This design was run with a modified .lib file in place of the original IHP SG13G2 PDK's. Gate delays, capacitances and power were changed (see the excerpt below), so these are not the results of the original IHP SG13G2. The PDK's .lef, .gds and wire RC files are unchanged.

File: src/rtl/wb_reg_bank_if.sv
// Pipelined Wishbone slave bundle used by wb_reg_bank.
// dat_w is master-to-slave write data; dat_r is slave-to-master read data.
interface wb_reg_bank_if #(
    parameter int unsigned ADDR_W = 4
);
    logic              cyc;
    logic              stb;
    logic [ADDR_W-1:0] adr;
    logic [3:0]        sel;
    logic              we;
    logic [31:0]       dat_w;
    logic              ack;
    logic              err;
    logic              rty;
    logic              stall;
    logic [31:0]       dat_r;

    modport master (
        output cyc, stb, adr, sel, we, dat_w,
        input  ack, err, rty, stall, dat_r
    );

    modport slave (
        input  cyc, stb, adr, sel, we, dat_w,
        output ack, err, rty, stall, dat_r
    );
endinterface

File: src/rtl/wb_reg_bank.sv
// Parametrised Wishbone register bank: NREGS 32-bit registers with byte-lane
// writes, read-only status registers, per-register write strobes and bus error.
module wb_reg_bank #(
    parameter int unsigned          NREGS     = 4,
    parameter int unsigned          ADDR_W    = 4,
    parameter logic [NREGS*32-1:0]  RESET_VAL = '0,
    parameter logic [NREGS-1:0]     RO_MASK   = '0
) (
    input  logic                clk_i,
    input  logic                rst_i,
    wb_reg_bank_if.slave        wb,
    output logic [NREGS*32-1:0] regs_o,
    input  logic [NREGS*32-1:0] regs_i,
    output logic [NREGS-1:0]    wr_strobe_o
);
    localparam int unsigned DW = 32;
    localparam int unsigned NB = DW / 8;

    logic              busy_q,   busy_d;
    logic              d0_vld_q, d0_vld_d;
    logic [ADDR_W-1:0] d0_adr_q, d0_adr_d;
    logic              d0_we_q,  d0_we_d;
    logic [NB-1:0]     d0_sel_q, d0_sel_d;
    logic [DW-1:0]     d0_dat_q, d0_dat_d;
    logic [DW-1:0]     regs_q [NREGS];
    logic [DW-1:0]     regs_d [NREGS];
    logic              ack_q,    ack_d;
    logic              err_q,    err_d;
    logic [DW-1:0]     dat_q,    dat_d;
    logic [NREGS-1:0]  strobe_q, strobe_d;

    logic              accept_c;
    logic              mapped_c;
    logic [NREGS-1:0]  hit_c;
    logic [DW-1:0]     rdata_c;

    assign accept_c = wb.cyc & wb.stb & ~busy_q;
    assign mapped_c = (32'(d0_adr_q) < NREGS);

    // Address decode and read mux; read-only slots return the live status input.
    always_comb begin
        hit_c   = '0;
        rdata_c = '0;
        for (int i = 0; i < int'(NREGS); i++) begin
            if (d0_vld_q && (d0_adr_q == ADDR_W'(i))) begin
                hit_c[i] = 1'b1;
                rdata_c  = RO_MASK[i] ? regs_i[DW*i +: DW] : regs_q[i];
            end
        end
    end

    always_comb begin
        busy_d   = busy_q;
        d0_vld_d = accept_c;
        d0_adr_d = d0_adr_q;
        d0_we_d  = d0_we_q;
        d0_sel_d = d0_sel_q;
        d0_dat_d = d0_dat_q;
        ack_d    = 1'b0;
        err_d    = 1'b0;
        dat_d    = dat_q;
        strobe_d = '0;
        for (int i = 0; i < int'(NREGS); i++) begin
            regs_d[i] = regs_q[i];
        end

        // Busy spans accept through the ack/err cycle, giving a 3-cycle turnaround.
        if (ack_q || err_q) begin
            busy_d = 1'b0;
        end
        if (accept_c) begin
            busy_d   = 1'b1;
            d0_adr_d = wb.adr;
            d0_we_d  = wb.we;
            d0_sel_d = wb.sel;
            d0_dat_d = wb.dat_w;
        end

        if (d0_vld_q) begin
            ack_d = mapped_c;
            err_d = ~mapped_c;
            if (!mapped_c) begin
                dat_d = '0;
            end else if (!d0_we_q) begin
                dat_d = rdata_c;
            end
        end

        for (int i = 0; i < int'(NREGS); i++) begin
            if (hit_c[i] && d0_we_q && !RO_MASK[i]) begin
                for (int b = 0; b < int'(NB); b++) begin
                    if (d0_sel_q[b]) begin
                        regs_d[i][8*b +: 8] = d0_dat_q[8*b +: 8];
                    end
                end
                strobe_d[i] = |d0_sel_q;
            end
        end
    end

    always_ff @(posedge clk_i or posedge rst_i) begin
        if (rst_i) begin
            busy_q   <= 1'b0;
            d0_vld_q <= 1'b0;
            d0_adr_q <= '0;
            d0_we_q  <= 1'b0;
            d0_sel_q <= '0;
            d0_dat_q <= '0;
            ack_q    <= 1'b0;
            err_q    <= 1'b0;
            dat_q    <= '0;
            strobe_q <= '0;
            for (int i = 0; i < int'(NREGS); i++) begin
                regs_q[i] <= RO_MASK[i] ? '0 : RESET_VAL[DW*i +: DW];
            end
        end else begin
            busy_q   <= busy_d;
            d0_vld_q <= d0_vld_d;
            d0_adr_q <= d0_adr_d;
            d0_we_q  <= d0_we_d;
            d0_sel_q <= d0_sel_d;
            d0_dat_q <= d0_dat_d;
            ack_q    <= ack_d;
            err_q    <= err_d;
            dat_q    <= dat_d;
            strobe_q <= strobe_d;
            for (int i = 0; i < int'(NREGS); i++) begin
                regs_q[i] <= regs_d[i];
            end
        end
    end

    always_comb begin
        regs_o = '0;
        for (int i = 0; i < int'(NREGS); i++) begin
            regs_o[DW*i +: DW] = regs_q[i];
        end
    end

    // Stall while a request is presented, except in the ack/err cycle.
    assign wb.stall    = wb.cyc & wb.stb & ~(ack_q | err_q);
    assign wb.ack      = ack_q;
    assign wb.err      = err_q;
    assign wb.rty      = 1'b0;
    assign wb.dat_r    = dat_q;
    assign wr_strobe_o = strobe_q;
endmodule

File: src/flat_wrapper.sv
// flat-port wrapper written by rule: the top's interface ports become plain ports
module wb_reg_bank_flat 
#(
    parameter int unsigned          NREGS     = 4,
    parameter int unsigned          ADDR_W    = 4,
    parameter logic [NREGS*32-1:0]  RESET_VAL = '0,
    parameter logic [NREGS-1:0]     RO_MASK   = '0
)
  (clk_i, rst_i, regs_o, regs_i, wr_strobe_o, wb_cyc, wb_stb, wb_adr, wb_sel, wb_we, wb_dat_w, wb_ack, wb_err, wb_rty, wb_stall, wb_dat_r);
  wb_reg_bank_if #(.ADDR_W(ADDR_W)) wb_i ();
  input  logic clk_i;
  input  logic rst_i;
  output logic [NREGS*32-1:0] regs_o;
  input  logic [NREGS*32-1:0] regs_i;
  output logic [NREGS-1:0] wr_strobe_o;
  input wire logic [$bits(wb_i.cyc)-1:0] wb_cyc;
  input wire logic [$bits(wb_i.stb)-1:0] wb_stb;
  input wire logic [$bits(wb_i.adr)-1:0] wb_adr;
  input wire logic [$bits(wb_i.sel)-1:0] wb_sel;
  input wire logic [$bits(wb_i.we)-1:0] wb_we;
  input wire logic [$bits(wb_i.dat_w)-1:0] wb_dat_w;
  output wire logic [$bits(wb_i.ack)-1:0] wb_ack;
  output wire logic [$bits(wb_i.err)-1:0] wb_err;
  output wire logic [$bits(wb_i.rty)-1:0] wb_rty;
  output wire logic [$bits(wb_i.stall)-1:0] wb_stall;
  output wire logic [$bits(wb_i.dat_r)-1:0] wb_dat_r;
  assign wb_i.cyc = wb_cyc;
  assign wb_i.stb = wb_stb;
  assign wb_i.adr = wb_adr;
  assign wb_i.sel = wb_sel;
  assign wb_i.we = wb_we;
  assign wb_i.dat_w = wb_dat_w;
  assign wb_ack = wb_i.ack;
  assign wb_err = wb_i.err;
  assign wb_rty = wb_i.rty;
  assign wb_stall = wb_i.stall;
  assign wb_dat_r = wb_i.dat_r;
  wb_reg_bank #(.NREGS(NREGS), .ADDR_W(ADDR_W), .RESET_VAL(RESET_VAL), .RO_MASK(RO_MASK)) u_core (.clk_i(clk_i), .rst_i(rst_i), .wb(wb_i), .regs_o(regs_o), .regs_i(regs_i), .wr_strobe_o(wr_strobe_o));
endmodule
File: config.mk
export PLATFORM = ihp-sg13g2
export DESIGN_NAME = wb_reg_bank_flat
export DESIGN_NICKNAME = d
export VERILOG_FILES = /design/src/rtl/wb_reg_bank_if.sv /design/src/rtl/wb_reg_bank.sv /design/src/flat_wrapper.sv
export SDC_FILE = /design/constraint.sdc
export NUM_CORES = 1
export LEC_CHECK = 0
export BUFFER_PORTS_ARGS = -buffer_cell sg13g2_buf_4
export CAP_MARGIN = 20
export CORE_MARGIN = 30
export CORE_UTILIZATION = 51
export DETAILED_ROUTE_END_ITERATION = 10
export LIB_FILES = /design/modified/sg13g2_stdcell_typ_1p20V_25C.lib
export PLACE_DENSITY_LB_ADDON = 0.05
export SYNTH_ARGS = -nofsm -noshare
export SYNTH_HDL_FRONTEND = slang
export SYNTH_SLANG_ARGS = --single-unit
File: constraint.sdc
create_clock -name clk_i -period 4.4 [get_ports clk_i]
set_clock_uncertainty 0.1 [all_clocks]
set_input_delay 0.44 -clock clk_i [delete_from_list [all_inputs] [get_ports clk_i]]
set_output_delay 0.44 -clock clk_i [all_outputs]
set_load 0.01 [all_outputs]
File: ihp-sg13g2_excerpts/config.mk
# Some lines of ihp-sg13g2/config.mk
# A value set with ?= is a default, which the design's own settings replace.
export DONT_USE_CELLS += \
sg13g2_lgcp_1 \
sg13g2_sighold \
sg13g2_slgcp_1 \
sg13g2_dfrbp_2
export IO_PLACER_V ?= Metal2
export IO_PLACER_H ?= Metal3
export MIN_ROUTING_LAYER    ?= Metal2
export MAX_ROUTING_LAYER    ?= Metal5
File: ihp-sg13g2_excerpts/tech.lef
# Some lines of ihp-sg13g2/lef/sg13g2_tech.lef
LAYER Metal1
  TYPE ROUTING ;
  DIRECTION HORIZONTAL ;
  PITCH 0.42 ;
  WIDTH 0.16 ;
END Metal1
LAYER Metal2
  TYPE ROUTING ;
  DIRECTION VERTICAL ;
  PITCH 0.48 ;
  WIDTH 0.20 ;
END Metal2
LAYER Metal3
  TYPE ROUTING ;
  DIRECTION HORIZONTAL ;
  PITCH 0.42 ;
  WIDTH 0.20 ;
END Metal3
LAYER Metal4
  TYPE ROUTING ;
  DIRECTION VERTICAL ;
  PITCH 0.48 ;
  WIDTH 0.20 ;
END Metal4
LAYER Metal5
  TYPE ROUTING ;
  DIRECTION HORIZONTAL ;
  PITCH 0.42 ;
  WIDTH 0.20 ;
END Metal5
# Some lines of ihp-sg13g2/lef/sg13g2_stdcell.lef
SITE CoreSite
  CLASS CORE ;
  SIZE 0.48 BY 3.78 ;
END CoreSite
File: ihp-sg13g2_excerpts/setRC.tcl
# Some lines of ihp-sg13g2/setRC.tcl
# Resistance in kohm and capacitance in pF, per um of wire. Final timing uses extracted values instead.
set_layer_rc -layer Metal2 -resistance 2.53519E-03 -capacitance 1.69121E-04
set_layer_rc -layer Metal3 -resistance 1.54329E-03 -capacitance 1.82832E-04
set_layer_rc -layer Metal4 -resistance 6.31424E-04 -capacitance 1.66454E-04
set_layer_rc -layer Metal5 -resistance 6.84051E-04 -capacitance 8.57431E-05
set_wire_rc -signal -resistance 2.07259E-03 -capacitance 1.73072E-04
set_wire_rc -clock -resistance 2.48603E-03 -capacitance 1.44812E-04
File: ihp-sg13g2_excerpts/modified/cells.lib
/* modified .lib: these are not the original PDK's values */
/* An excerpt, not the whole library; the values are the modified ones that the flow read. Cells:
   for some kinds of gate, the type with the most instances after synthesis of run 1. Some cells of
   the worst setup path after layout of run 1 are included. Delay tables are given for some arcs of
   that path, cut to the rows and columns near its slews and loads. Of an arc's conditions, only
   those that set its delay on the path are kept. Further tables are examples, with their first few
   index points only. Other cells, attributes and tables are omitted. */
/* /design/modified/sg13g2_stdcell_typ_1p20V_25C.lib (modified) */
library (sg13g2_stdcell_typ_1p20V_25C) {
  delay_model : table_lookup;
  capacitive_load_unit (1,pf);
  leakage_power_unit : "1pW";
  time_unit : "1ns";
  voltage_unit : "1V";
  nom_voltage : 1.2;
  power_lut_template (POWER_7x7ds1) {
    variable_1 : input_transition_time;
    variable_2 : total_output_net_capacitance;
  }
  lu_table_template (TIMING_DELAY_7x7ds1) {
    variable_1 : input_net_transition;
    variable_2 : total_output_net_capacitance;
  }
  power_lut_template (passive_POWER_7x1ds1) {
    variable_1 : input_transition_time;
  }
  cell (sg13g2_a21o_1) {
    area : 12.7008;
    cell_leakage_power : 120.305;
    pin (X) {
      direction : "output";
      function : "((A1*A2)+B1)";
      timing () {
        related_pin : "A1";
        timing_sense : positive_unate;
        timing_type : combinational;
        cell_rise (TIMING_DELAY_7x7ds1) {
          index_1 ("0.0186, 0.0966, 0.174");
          index_2 ("0.001, 0.0234, 0.039");
          values ( \
            "0.0549227, 0.102993, 0.132922", \
            "0.0793172, 0.127472, 0.157387", \
            "0.0966056, 0.145524, 0.175462" \
          );
        }
      }
      internal_power () {
        related_pin : "B1";
        rise_power (POWER_7x7ds1) {
          index_1 ("0.0186, 0.0966, 0.174");
          index_2 ("0.001, 0.0234, 0.039");
          values ( \
            "0.0041146, 0.00438857, 0.00438951", \
            "0.00388021, 0.00411272, 0.004201", \
            "0.00388487, 0.00403972, 0.00404994" \
          );
        }
      }
    }
    pin (A1) {
      direction : "input";
      capacitance : 0.00290781;
    }
    pin (A2) {
      direction : "input";
      capacitance : 0.00300385;
    }
    pin (B1) {
      direction : "input";
      capacitance : 0.00281584;
    }
  }
  cell (sg13g2_and2_1) {
    area : 9.072;
    cell_leakage_power : 169.26;
    pin (X) {
      direction : "output";
      function : "(A*B)";
      timing () {
        related_pin : "A";
        timing_sense : positive_unate;
        timing_type : combinational;
        cell_rise (TIMING_DELAY_7x7ds1) {
          index_1 ("0.0186, 0.0966");
          index_2 ("0.001, 0.0234");
          values ( \
            "0.052375, 0.106715", \
            "0.0778049, 0.132914" \
          );
        }
      }
    }
    pin (A) {
      direction : "input";
      capacitance : 0.00259341;
    }
    pin (B) {
      direction : "input";
      capacitance : 0.00258684;
    }
  }
  cell (sg13g2_buf_1) {
    area : 7.2576;
    pin (X) {
      direction : "output";
      function : "A";
      timing () {
        related_pin : "A";
        timing_sense : positive_unate;
        timing_type : combinational;
        cell_rise (TIMING_DELAY_7x7ds1) {
          index_1 ("0.0186, 0.0966, 0.174");
          index_2 ("0.0234, 0.039, 0.0648, 0.108");
          values ( \
            "0.113009, 0.155713, 0.226203, 0.34395", \
            "0.146243, 0.189017, 0.259396, 0.377324", \
            "0.167363, 0.210056, 0.280553, 0.398323" \
          );
        }
      }
    }
    pin (A) {
      direction : "input";
      capacitance : 0.00248973;
    }
  }
  cell (sg13g2_buf_2) {
    area : 9.072;
    cell_leakage_power : 197.884;
    pin (X) {
      direction : "output";
      function : "A";
    }
    pin (A) {
      direction : "input";
      capacitance : 0.00288119;
    }
  }
  cell (sg13g2_dfrbpq_1) {
    area : 48.9888;
    cell_leakage_power : 581.988;
    pin (Q) {
      direction : "output";
      function : "IQ";
      timing () {
        related_pin : "CLK";
        timing_sense : non_unate;
        timing_type : rising_edge;
        cell_rise (TIMING_DELAY_7x7ds1) {
          index_1 ("0.0186, 0.0966, 0.174");
          index_2 ("0.0234, 0.039");
          values ( \
            "0.188323, 0.225141", \
            "0.220747, 0.257664", \
            "0.242462, 0.27937" \
          );
        }
      }
    }
    pin (CLK) {
      direction : "input";
      capacitance : 0.00218805;
      internal_power () {
        rise_power (passive_POWER_7x1ds1) {
          index_1 ("0.0186, 0.0966, 0.174");
          values ( \
            "0.0129248, 0.0124728, 0.0125037" \
          );
        }
      }
    }
    pin (D) {
      direction : "input";
      capacitance : 0.0011215;
    }
    pin (RESET_B) {
      direction : "input";
      capacitance : 0.00401846;
    }
    ff (IQ,IQN) {
      clear : "RESET_B'";
      clocked_on : "CLK";
      next_state : "D";
    }
  }
  cell (sg13g2_inv_1) {
    area : 5.4432;
    cell_leakage_power : 49.1425;
    pin (Y) {
      direction : "output";
      function : "!(A)";
      timing () {
        related_pin : "A";
        timing_sense : negative_unate;
        timing_type : combinational;
        cell_rise (TIMING_DELAY_7x7ds1) {
          index_1 ("0.0186, 0.0966");
          index_2 ("0.001, 0.0234, 0.039");
          values ( \
            "0.0234438, 0.0967825, 0.146076", \
            "0.0454101, 0.145212, 0.19647" \
          );
        }
      }
    }
    pin (A) {
      direction : "input";
      capacitance : 0.00263805;
    }
  }
  cell (sg13g2_mux2_1) {
    area : 18.144;
    cell_leakage_power : 214.315;
    pin (X) {
      direction : "output";
      function : "(!S*A0)+(S*A1)";
      timing () {
        related_pin : "S";
        timing_sense : positive_unate;
        timing_type : combinational;
        when : "(!A0 * A1)";
        cell_fall (TIMING_DELAY_7x7ds1) {
          index_1 ("0.6408, 1.263");
          index_2 ("0.001, 0.0234");
          values ( \
            "0.201103, 0.265309", \
            "0.25377, 0.327364" \
          );
        }
      }
      internal_power () {
        related_pin : "S";
        rise_power (POWER_7x7ds1) {
          index_1 ("0.0186, 0.0966, 0.174");
          index_2 ("0.001, 0.0234, 0.039");
          values ( \
            "0.00680758, 0.00709303, 0.00711365", \
            "0.00673907, 0.00701005, 0.00705385", \
            "0.00671567, 0.00693355, 0.00697975" \
          );
        }
      }
    }
    pin (A0) {
      direction : "input";
      capacitance : 0.00264152;
    }
    pin (A1) {
      direction : "input";
      capacitance : 0.00274038;
    }
    pin (S) {
      direction : "input";
      capacitance : 0.00479779;
    }
  }
  cell (sg13g2_nand2_1) {
    area : 7.2576;
    cell_leakage_power : 69.0588;
    pin (Y) {
      direction : "output";
      function : "!(A*B)";
    }
    pin (A) {
      direction : "input";
      capacitance : 0.00308795;
    }
    pin (B) {
      direction : "input";
      capacitance : 0.00318659;
    }
  }
  cell (sg13g2_nand4_1) {
    area : 10.8864;
    pin (Y) {
      direction : "output";
      function : "!(A*B*C*D)";
      timing () {
        related_pin : "B";
        timing_sense : negative_unate;
        timing_type : combinational;
        cell_fall (TIMING_DELAY_7x7ds1) {
          index_1 ("0.174, 0.3294, 0.6408");
          index_2 ("0.039, 0.0648, 0.108");
          values ( \
            "0.492039, 0.721395, 1.10461", \
            "0.560294, 0.792303, 1.1761", \
            "0.681035, 0.928093, 1.32008" \
          );
        }
      }
    }
    pin (A) {
      direction : "input";
      capacitance : 0.003072;
    }
    pin (B) {
      direction : "input";
      capacitance : 0.00322106;
    }
    pin (C) {
      direction : "input";
      capacitance : 0.0032411;
    }
    pin (D) {
      direction : "input";
      capacitance : 0.00320929;
    }
  }
  cell (sg13g2_nor4_1) {
    area : 10.8864;
    cell_leakage_power : 95.7713;
    pin (Y) {
      direction : "output";
      function : "!(A+B+C+D)";
      timing () {
        related_pin : "A";
        timing_sense : negative_unate;
        timing_type : combinational;
        cell_rise (TIMING_DELAY_7x7ds1) {
          index_1 ("0.0186, 0.0966, 0.174");
          index_2 ("0.001, 0.0234");
          values ( \
            "0.105442, 0.348168", \
            "0.128457, 0.371892", \
            "0.143791, 0.389464" \
          );
        }
      }
    }
    pin (A) {
      direction : "input";
      capacitance : 0.0023894;
    }
    pin (B) {
      direction : "input";
      capacitance : 0.0024024;
    }
    pin (C) {
      direction : "input";
      capacitance : 0.00237786;
    }
    pin (D) {
      direction : "input";
      capacitance : 0.00226607;
    }
  }
  cell (sg13g2_o21ai_1) {
    area : 9.072;
    cell_leakage_power : 122.841;
    pin (Y) {
      direction : "output";
      function : "!((A1+A2)*B1)";
      timing () {
        related_pin : "A1";
        timing_sense : negative_unate;
        timing_type : combinational;
        cell_rise (TIMING_DELAY_7x7ds1) {
          index_1 ("0.0186, 0.0966, 0.174");
          index_2 ("0.001, 0.0234");
          values ( \
            "0.051468, 0.172193", \
            "0.0734182, 0.197145", \
            "0.0876907, 0.218499" \
          );
        }
      }
    }
    pin (A1) {
      direction : "input";
      capacitance : 0.00300068;
    }
    pin (A2) {
      direction : "input";
      capacitance : 0.00297313;
    }
    pin (B1) {
      direction : "input";
      capacitance : 0.00285657;
    }
  }
  cell (sg13g2_or2_1) {
    area : 9.072;
    cell_leakage_power : 88.4691;
    pin (X) {
      direction : "output";
      function : "(A+B)";
      timing () {
        related_pin : "A";
        timing_sense : positive_unate;
        timing_type : combinational;
        cell_rise (TIMING_DELAY_7x7ds1) {
          index_1 ("0.0186, 0.0966, 0.174");
          index_2 ("0.001, 0.0234, 0.039");
          values ( \
            "0.0484754, 0.105213, 0.142566", \
            "0.0804361, 0.137624, 0.175022", \
            "0.101047, 0.158983, 0.196346" \
          );
        }
      }
    }
    pin (A) {
      direction : "input";
      capacitance : 0.00182687;
    }
    pin (B) {
      direction : "input";
      capacitance : 0.00169987;
    }
  }
  cell (sg13g2_tielo) {
    area : 7.2576;
    cell_leakage_power : 86.772;
    pin (L_LO) {
      direction : "output";
      function : "0";
    }
  }
}
# results with the modified .lib
* Use of the excerpt's cells after synthesis of run 1 *
instances and area
  library cell                   count  area of all instances (um2)
  dfrbpq_1                       209    10,238.7
  mux2_1                         171    3,102.6
  and2_1                         28     254.0
  a21o_1                         25     317.5
  buf_2                          23     208.7
  buf_1                          16     116.1
  inv_1                          16     87.1
  nor4_1                         10     108.9
  nand2_1                        8      58.1
  o21ai_1                        7      63.5
  nand4_1                        5      54.4
  or2_1                          1      9.1
  tielo                          1      7.3
  types not in the excerpt (12)  70     1,409.2
  total                          590    16,035.1

* Cell delays on the worst setup path of the routed design of run 1 *
Extracted parasitics: loads include the wires, and delays are computed at the effective capacitance, not at the whole load.

start of the path
  kind = flip-flop to flip-flop
  launch clock arrival = 0.2980 ns

arcs
  library cell  arc       edge in and out  input wire delay (ns)  input slew (ns)  output load (pF)  arc delay (ns)  arrival at the output (ns)
  dfrbpq_1      CLK to Q  rise to rise     0.0000                 0.0251           0.0268            0.1989          0.4969
  buf_1         A to X    rise to rise     0.0002                 0.0974           0.0261            0.1538          0.6509
  buf_1         A to X    rise to rise     0.0003                 0.1105           0.0798            0.3023          0.9535
  nand4_1       B to Y    rise to fall     0.0008                 0.3216           0.0719            0.8497          1.8040
  mux2_1        S to X    fall to fall     0.0024                 0.8967           0.0032            0.2295          2.0359

at the end point
  data arrival time = 2.0359 ns
  required time = 4.4975 ns
  slack = 2.4616 ns

# results with the modified .lib
==> results.py, run 1 <==
metrics = {
    "critical_path": {
        "worstPathCellList": "buf_1 > buf_1 > nand4_1 > mux2_1",
        "cpMostUsedCell": "buf_1",
        "r2r-end": "u_core.regs_o[105]",
        "cp_top_family": "simple AND/OR/NAND/NOR gates",
        "cp_data_required_time_ns": 4.50,
        "start_kind": "register",
        "reg2reg_depth": 4,
        "cp_num_buf_inv": 2,
        "crit_slowest_cell": "nand4_1",
        "worstPathMaxFanout": 8,
        "cp.arrival_ns": 2.04,
        "r2r_setup_slack_ns": 2.46,
        "critPathMaxStageDelay_ns": 0.85,
        "setup.worst_path.class": "reg2reg",
        "reg2reg_from": "u_core.d0_adr_q[0]",
        "critical_path.endpoint_type": "register",
    },
    "timing": {
        "hold_viol": 0,
        "grt_setup_unrepaired": "no",
        "finalSetupTns_ns": 0,
        "fmax_mhz": 516,
        "setup_viol": 0,
        "drv_fanout": 0,
        "slew_violations": 0,
        "finalCriticalPeriod_ns": 1.94,
        "slew-limit-headroom": 0.527,
        "worst_pin_slew_ns": 1.19,
        "fin_crit_sh": 0.441,
    },
    "run": {
        "maxCapViolCount": 0,
    },
    "yosys": {
        "synth.most_common_cell": "dfrbpq_1",
        "synth_top_area_cell": "dfrbpq_1",
        "ys_seq_elements": 209,
        "ys_warn_count": 1,
        "synth_fp_nets": 763,
        "syn_area_um2": 16000,
        "synth_cell_types": 25,
        "ys_seq_area_frac": 0.639,
        "synthTopCellsByCount": "dfrbpq_1, mux2_1, and2_1",
        "synth_area_per_cell_um2": 27.2,
        "synth_top_area_frac": 0.639,
        "synthFlopType": "dfrbpq_1",
        "synthTopCellsByArea": "dfrbpq_1, mux2_1, mux4_1, a21o_1, and2_1",
        "synthCells": 590,
    },
    "clock_network": {
        "cts_setup_buffers": 0,
        "cts_buffer_depth": 3,
        "cts_buffers": 32,
        "ctsHtreeMaxLevel": 2,
        "root_buffer": "buf_8",
        "clkLatencyLatePin_ns": 0.30,
        "cts_tree": "done",
        "cts_hold_buffers": 0,
        "clock_sinks": 209,
        "clk_pin_slew_ns": 0.03,
        "cts_resized": 0,
    },
    "die": {
        "core_area_um2": 30700,
        "ios": 341,
        "dieArea_um2": 56300,
        "initial_core_util": 0.522,
        "n_tap_cell": 0,
        "placement_rows": 46,
        "die_h_um": 237,
        "dieWidth_um": 237,
    },
    "cells_and_area": {
        "finalInstanceArea_um2": 20600,
        "nets": 1027,
        "drive_gt1_frac": 0.289,
        "fin_util": 0.669,
        "fin_cells": 855,
        "antenna_cells": 0,
        "syn_to_final_growth_pct": 28.2,
    },
    "global_routing": {
        "overflow": 0,
        "grt_pass1_wl_um": 52700,
        "grtUsageTotal": 0.0850,
        "antenna_found_initial": 0,
        "grt_max_degree": 9,
        "grt_pass1_vias": 6184,
    },
    "placement": {
        "gp_congestion": 0.604,
        "port-buffer-count": 211,
        "place_area_um2": 19200,
        "dp.cells": 820,
        "hpwl_um": 28400,
    },
    "run_status": {
        "outcome": "finished, final reports clean",
    },
    "power": {
        "p_leak_nw": 1110,
        "powerDensity_nw_per_um2": 311,
        "vdd_ir_drop_max_v": 0.00536,
    },
    "routing": {
        "route.detailed.wl_per_inst_um": 42.7,
        "wl_um": 36500,
        "drt_first_pass_iters": 4,
        "drc": 0,
        "antenna_left": 0,
        "drtIter0Drc": 316,
        "via_count": 5557,
        "viasPerCell": 6.50,
    },
    "worst_hold_path": {
        "hold_depth": 1,
        "hold_end": "u_core.wb.dat_r[8]",
        "holdCritStartpoint": "u_core.wb.dat_r[8]",
        "min_path_type": "reg2reg",
    },
}
report_power, final:
part | internal (mW) | switching, mW
clock | 0.734 | 0.504
combinational | 0.591 | 0.459
sequential | 3.82 | 0.294
total | 5.14 | 1.26
placed cells by master (no fill, tap or decap):
cell type	synthesis	layout
a21o_1	25	25
a21oi_1	8	8
a22oi_1	16	16
and2_1	28	28
and4_1	1	1
buf_1	16	65
buf_16	0	28
buf_4	6	211
buf_8	0	5
dfrbpq_1	209	209
inv_1	16	16
inv_4	0	1
mux2_1	171	171
mux4_1	24	24
nand2_1	8	8
nand2b_1	1	1
nand3_1	1	1
nand4_1	5	5
nor2_1	5	5
nor2b_1	2	2
nor3_1	4	4
nor3_2	1	1
nor4_1	10	10
nor4_2	1	1
o21ai_1	7	7
or2_1	1	1
tielo	1	1
logic make-up after synthesis:
kind of cell	Yosys count	share of synthesized area
flip-flops	209	0.639
multiplexers	195	0.251
buffers and inverters	61	0.0311
AO/OA/AOI/OAI	56	0.0391
AND/OR/NAND/NOR	68	0.0403
other	1	0.000453
worst max-delay path by stage:
stage	startpoint	endpoint	slack [ns]	cells past startpoint
final	u_core.d0_adr_q[0]	u_core.regs_o[105]	2.46	4
after global routing	u_core.d0_adr_q[0]	u_core.regs_o[104]	2.29	4
after CTS	u_core.d0_adr_q[0]	u_core.regs_o[108]	2.42	4
after detailed placement	u_core.d0_adr_q[0]	u_core.regs_o[105]	2.43	4
after global placement	u_core.d0_adr_q[0]	u_core.regs_o[106]	2.45	4
after floorplan	rst_i	u_core.busy_q	0.57	1
registers in the layout, summed over array words and instances (netlist names):
register and flops:
u_core.d0_dat_q 32, u_core.wb.dat_r 32, u_core.wb.ack 1, u_core.regs_o 128, u_core.d0_adr_q 4, u_core.d0_we_q 1
u_core.busy_q 1, u_core.d0_sel_q 4, u_core.d0_vld_q 1, u_core.wr_strobe_o 4, u_core.wb.err 1
metal layers:
| metal | routed length [um] | up-vias | track usage |
|---|---|---|---|
| Metal5 | 9 | - | 0 |
| Metal4 | 443 | 2 | 0 |
| Metal3 | 16700 | 51 | 0.136 |
| Metal2 | 19400 | 2644 | 0.212 |
| Metal1 | - | 2860 | - |
through the flow:
step,hold slack (ns),worst slack [ns],total power [mW]
after floorplan,0.127,0.568,4.66
after global placement,0.132,2.45,5.16
after detailed placement,0.139,2.43,5.20
after CTS,0.145,2.42,6.44
after global routing,0.150,2.29,6.62
final,0.143,2.46,6.40
layout make-up:
type,instances,area (um^2)
Clock inverter,1,10.9
Clock buffer,34,1400
Sequential cell,209,10200
Inverter,16,87.1
Multi-Input combinational cell,319,5290
Fill cell,1300,10200
Timing Repair Buffer,275,3530
Tie cell,1,7.26
(Power assumes the default switching activity.)
==> run 2: changes to the inputs <==
==> constraint.sdc (replaced) <==
create_clock -name clk_i -period 1.9 [get_ports clk_i]
set_clock_uncertainty 0.1 [all_clocks]
set_input_delay 0.19 -clock clk_i [delete_from_list [all_inputs] [get_ports clk_i]]
set_output_delay 0.19 -clock clk_i [all_outputs]
set_load 0.01 [all_outputs]
# results with the modified .lib
==> run 2 against run 1 <==
Global-route usage up 0.094 points. First-iteration DRC count down 9.8%. Cell count up 7.3%. Wire length up 1.4%. Sequential power up 130%. Power up 130%. Sequential share of layout area down 2.0 points. Largest power group unchanged. Maximum frequency up 38%.
==> results.py, run 2 (same netlist as run 1, synthesis figures left out) <==
metrics = {
    "routing": {
        "viasPerCell": 6.27,
        "antenna_left": 0,
        "drtIter0Drc": 285,
        "drc": 0,
        "wl_metal2_um": 20100,
        "wl_metal3_um": 16500,
        "route.detailed.wl_per_inst_um": 40.4,
        "metal4_length_um": 531,
        "via_count": 5750,
        "drt_first_pass_iters": 5,
        "wl_um": 37100,
    },
    "cells_and_area": {
        "nets": 1089,
        "multiInputGateArea_um2": 5290,
        "ff_latch_area_um2": 10200,
        "largest_reg_flops": 128,
        "final_cell_mix": "buf_4, dfrbpq_1, mux2_1, buf_1, dlygate4sd3_1",
        "n_fill_cell": 1264,
        "drive_gt1_frac": 0.281,
        "syn_to_final_growth_pct": 33.7,
        "antenna_cells": 0,
        "layout_commonest_cell": "buf_4",
    },
    "timing": {
        "hold_viol": 0,
        "slew-limit-headroom": 0.780,
        "finalSetupTns_ns": 0,
        "slew_violations": 0,
        "fin_crit_sh": 0.739,
        "grt_setup_unrepaired": "no",
        "fmax_mhz": 712,
        "worst_pin_slew_ns": 0.551,
        "setup_viol": 0,
        "finalCriticalPeriod_ns": 1.40,
        "drv_fanout": 0,
    },
    "die": {
        "placement_rows": 46,
        "n_tap_cell": 0,
        "ios": 341,
        "initial_core_util": 0.522,
        "core_area_um2": 30700,
        "dieWidth_um": 237,
        "dieArea_um2": 56300,
        "die_h_um": 237,
    },
    "worst_hold_path": {
        "min_path_type": "reg2reg",
        "hold_end": "u_core.wb.dat_r[18]",
        "holdCritStartpoint": "u_core.wb.dat_r[18]",
        "hold_depth": 1,
    },
    "critical_path": {
        "start_kind": "register",
        "reg2reg_from": "u_core.d0_adr_q[3]",
        "reg2reg_depth": 6,
        "cp.arrival_ns": 1.50,
        "setup.worst_path.class": "reg2reg",
        "r2r_setup_slack_ns": 0.50,
        "r2r-end": "u_core.regs_o[83]",
        "critical_path.endpoint_type": "register",
        "worstPathMaxFanout": 8,
        "cp_data_required_time_ns": 2.00,
    },
    "power": {
        "p_leak_nw": 1040,
        "vdd_ir_drop_max_v": 0.00816,
        "powerDensity_nw_per_um2": 695,
        "power_mw": 14.9,
    },
    "global_routing": {
        "grt_pass1_wl_um": 53700,
        "overflow": 0,
        "grtUsageTotal": 0.0860,
        "grt_max_degree": 9,
        "antenna_found_initial": 0,
        "grt_pass1_vias": 6399,
    },
    "placement": {
        "hpwl_um": 28900,
        "port-buffer-count": 211,
        "gp_congestion": 0.603,
    },
    "clock_network": {
        "cts_buffers": 32,
        "cts_buffer_depth": 3,
        "clock_sinks": 209,
        "cts_resized": 0,
        "clk_pin_slew_ns": 0.02,
        "clkLatencyLatePin_ns": 0.30,
        "cts_tree": "done",
        "root_buffer": "buf_8",
        "cts_setup_buffers": 0,
        "ctsHtreeMaxLevel": 2,
    },
    "run": {
        "maxCapViolCount": 0,
    },
    "run_status": {
        "outcome": "finished, final reports clean",
    },
}
[run 2: cell types whose count changed in the layout (fill, tap and decap cells not counted)]
cell,change
buf_1,+11
buf_2,+7
buf_4,+1
buf_8,+2
dlygate4sd3_1,+41
inv_1,-1
inv_4,+1
[run 2: worst max-delay path, cell delays in order, from the launching register on]
cell and delay [ns]:
dfrbpq_1 0.16, nor2_1 0.11, nand3_1 0.23, buf_1 0.15, nor4_1 0.10, buf_1 0.27, mux2_1 0.19
[run 2: repair_timing]
action | 4_1_cts | 5_1_grt
endpoints found under the hold margin | 41 | 0
setup endpoints to repair | 0 | 0
hold buffers | 41 | 0
[run 2: metal layers]
layer | share of wire | track usage
Metal2 | 0.54 | 0.212
Metal3 | 0.44 | 0.138
Metal4 | 0.014 | 0.00236
Metal5 | 0 | 0
[run 2: through the flow]
| stage | cell area [um^2] | hold slack [ns] | cells | utilization | setup WS, ns |
|---|---|---|---|---|---|
| after floorplan | 16000 | 0.127 | 590 | - | 0.629 |
| after global placement | 19400 | 0.136 | 841 | 0.630 | 0.468 |
| after detailed placement | 19400 | 0.139 | 841 | 0.630 | 0.424 |
| after CTS | 21400 | 0.133 | 917 | 0.698 | 0.426 |
| after global routing | 21400 | 0.145 | 917 | 0.698 | 0.312 |
| final | 21400 | 0.143 | 917 | 0.698 | 0.495 |
[run 2: layout make-up]
class,count,area share
inverters,16,0.00432
clock buffers,34,0.0651
clock inverters,1,0.000508
flip-flops and latches,209,0.478
multi-input cells,319,0.247
tie cells,1,0.000339
repair buffers,337,0.205
[run 2: worst max path at each step]
stage	slack (ns)	start	to	depth (start not counted)
floorplan	0.63	rst_i	u_core.busy_q	1
global placement	0.47	u_core.d0_adr_q[3]	u_core.wb.dat_r[18]	5
detailed placement	0.42	u_core.d0_adr_q[3]	u_core.wb.dat_r[23]	5
CTS	0.43	u_core.d0_adr_q[3]	u_core.wb.dat_r[18]	5
global route	0.31	u_core.d0_adr_q[2]	u_core.regs_o[84]	6
finish	0.50	u_core.d0_adr_q[3]	u_core.regs_o[83]	6
[run 2: power breakdown]
| part | switching, mW | internal [mW] |
|---|---|---|
| clock network | 1.16 | 1.70 |
| registers | 0.683 | 8.84 |
| logic | 1.09 | 1.41 |
| total | 2.93 | 12.0 |
==> run 3: changes to the inputs <==
==> constraint.sdc (replaced) <==
create_clock -name clk_i -period 1.4 [get_ports clk_i]
set_clock_uncertainty 0.1 [all_clocks]
set_input_delay 0.14 -clock clk_i [delete_from_list [all_inputs] [get_ports clk_i]]
set_output_delay 0.14 -clock clk_i [all_outputs]
set_load 0.01 [all_outputs]
# results with the modified .lib
==> run 3 against run 2 <==
Maximum frequency rose by 10%. Sequential cell count did not move. Highest routed layer unchanged. Core utilization rose by 0.53 points. Wire length rose by 0.39%. Final area rose by 0.76%. Sequential power rose by 35%. Non-clock buffer count rose by 11. Cell count rose by 1.2%. Sequential share of layout area fell by 0.36 points. Die area did not move. Critical endpoint is now u_core.regs_o[4]. First-iteration DRC count fell by 17%. Via count rose by 1.6%.
==> results.py, run 3 (same netlist as run 1, synthesis figures left out) <==
metrics = {
    "run_status": {
        "outcome": "finished, final reports clean",
    },
    "critical_path": {
        "worstPathMaxFanout": 8,
        "r2r_setup_slack_ns": 0.13,
        "critPathMaxStageDelay_ns": 0.28,
        "cp.arrival_ns": 1.37,
        "reg2reg_depth": 5,
        "r2r-end": "u_core.regs_o[4]",
        "start_kind": "register",
        "cp_data_required_time_ns": 1.49,
        "critical_path.endpoint_type": "register",
        "cp_num_buf_inv": 1,
        "worstPathCellList": "nor2_1 > nand3_1 > nor4_1 > buf_2 > mux2_1",
        "crit_slowest_cell": "nand3_1",
        "setup.worst_path.class": "reg2reg",
        "cp_top_family": "simple AND/OR/NAND/NOR gates",
        "reg2reg_from": "u_core.d0_adr_q[3]",
    },
    "routing": {
        "via_count": 5843,
        "metal4_length_um": 632,
        "drtIter0Drc": 236,
        "viasPerCell": 6.30,
        "wl_metal2_um": 20100,
        "antenna_left": 0,
        "drc": 0,
        "drt_first_pass_iters": 4,
        "wl_metal3_um": 16500,
        "wl_um": 37200,
        "route.detailed.wl_per_inst_um": 40.1,
    },
    "cells_and_area": {
        "final_cell_mix": "buf_4, dfrbpq_1, mux2_1, buf_1, dlygate4sd3_1",
        "ff_latch_area_um2": 10200,
        "n_fill_cell": 1259,
        "fin_util": 0.703,
        "fin_cells": 928,
        "nets": 1100,
        "largest_reg_flops": 128,
        "syn_to_final_growth_pct": 34.7,
        "multiInputGateArea_um2": 5290,
        "drive_gt1_frac": 0.302,
        "layout_commonest_cell": "buf_4",
        "antenna_cells": 0,
    },
    "timing": {
        "slew-limit-headroom": 0.889,
        "hold_viol": 0,
        "finalCriticalPeriod_ns": 1.27,
        "grt_setup_unrepaired": "no",
        "slew_violations": 0,
        "setup_viol": 0,
        "worst_pin_slew_ns": 0.279,
        "finalSetupTns_ns": 0,
        "hold-worst-slack_ns": 0.143,
        "drv_fanout": 0,
        "fmax_mhz": 785,
        "fin_crit_sh": 0.910,
    },
    "clock_network": {
        "cts_setup_buffers": 0,
        "ctsHtreeMaxLevel": 2,
        "cts_tree": "done",
        "clkLatencyLatePin_ns": 0.30,
        "cts_buffers": 32,
        "cts_buffer_depth": 3,
        "clk_pin_slew_ns": 0.03,
        "root_buffer": "buf_8",
        "clock_sinks": 209,
        "cts_resized": 0,
    },
    "worst_hold_path": {
        "hold_end": "u_core.busy_q",
        "holdCritStartpoint": "u_core.busy_q",
        "hold_depth": 1,
        "min_path_type": "reg2reg",
    },
    "global_routing": {
        "grt_pass1_wl_um": 53700,
        "grtUsageTotal": 0.0863,
        "overflow": 0,
        "grt_pass1_vias": 6432,
        "grt_max_degree": 9,
        "antenna_found_initial": 0,
    },
    "die": {
        "n_tap_cell": 0,
        "placement_rows": 46,
        "ios": 341,
        "initial_core_util": 0.522,
        "dieArea_um2": 56300,
        "dieWidth_um": 237,
        "die_h_um": 237,
        "core_area_um2": 30700,
    },
    "power": {
        "power_mw": 20.3,
        "powerDensity_nw_per_um2": 939,
        "vdd_ir_drop_max_v": 0.00770,
        "p_leak_nw": 1020,
    },
    "placement": {
        "dp.cells": 851,
        "port-buffer-count": 211,
        "gp_congestion": 0.603,
        "hpwl_um": 28800,
    },
    "run": {
        "maxCapViolCount": 0,
    },
}
## run 3: where the power goes
group / internal (mW) / switching, mW
Sequential: 12.0 / 0.933
Combinational: 1.94 / 1.49
Clock: 2.31 / 1.59
Total: 16.3 / 4.02
## run 3: area by class of cell
cell class / instances / area share
Timing Repair Buffer: 348 / 0.211
Clock buffer: 34 / 0.0646
Sequential cell: 209 / 0.474
Inverter: 16 / 0.00428
Tie cell: 1 / 0.000336
Clock inverter: 1 / 0.000504
Multi-Input combinational cell: 319 / 0.245
## run 3: repair_timing
action	4_1_cts	5_1_grt
hold buffers	42	0
endpoints found under the setup margin	0	0
endpoints found under the hold margin	46	0
## run 3: worst max path at each step
stage / startpoint / endpoint / slack (ns) / cells past startpoint
after global placement: u_core.d0_adr_q[3] / u_core.regs_o[116] / 0.13 / 5
final: u_core.d0_adr_q[3] / u_core.regs_o[4] / 0.13 / 5
after detailed placement: u_core.d0_adr_q[3] / u_core.regs_o[116] / 0.13 / 5
after global routing: u_core.d0_adr_q[2] / u_core.regs_o[84] / 0.006 / 5
after floorplan: rst_i / u_core.busy_q / 0.18 / 1
after CTS: u_core.d0_adr_q[3] / u_core.regs_o[118] / 0.12 / 5
## run 3: metrics by stage
step	cell area [um^2]	setup slack, ns
global placement	19500	0.132
detailed placement	19500	0.129
finish	21600	0.125
CTS	21600	0.119
floorplan	16000	0.179
global route	21600	0.00639
## run 3: per-layer routing
metal / up-vias / share of wire / GRT usage
Metal5: - / 0 / 0
Metal4: 0 / 0.017 / 0.00385
Metal3: 48 / 0.44 / 0.138
Metal2: 2785 / 0.54 / 0.212
Metal1: 3010 / - / -
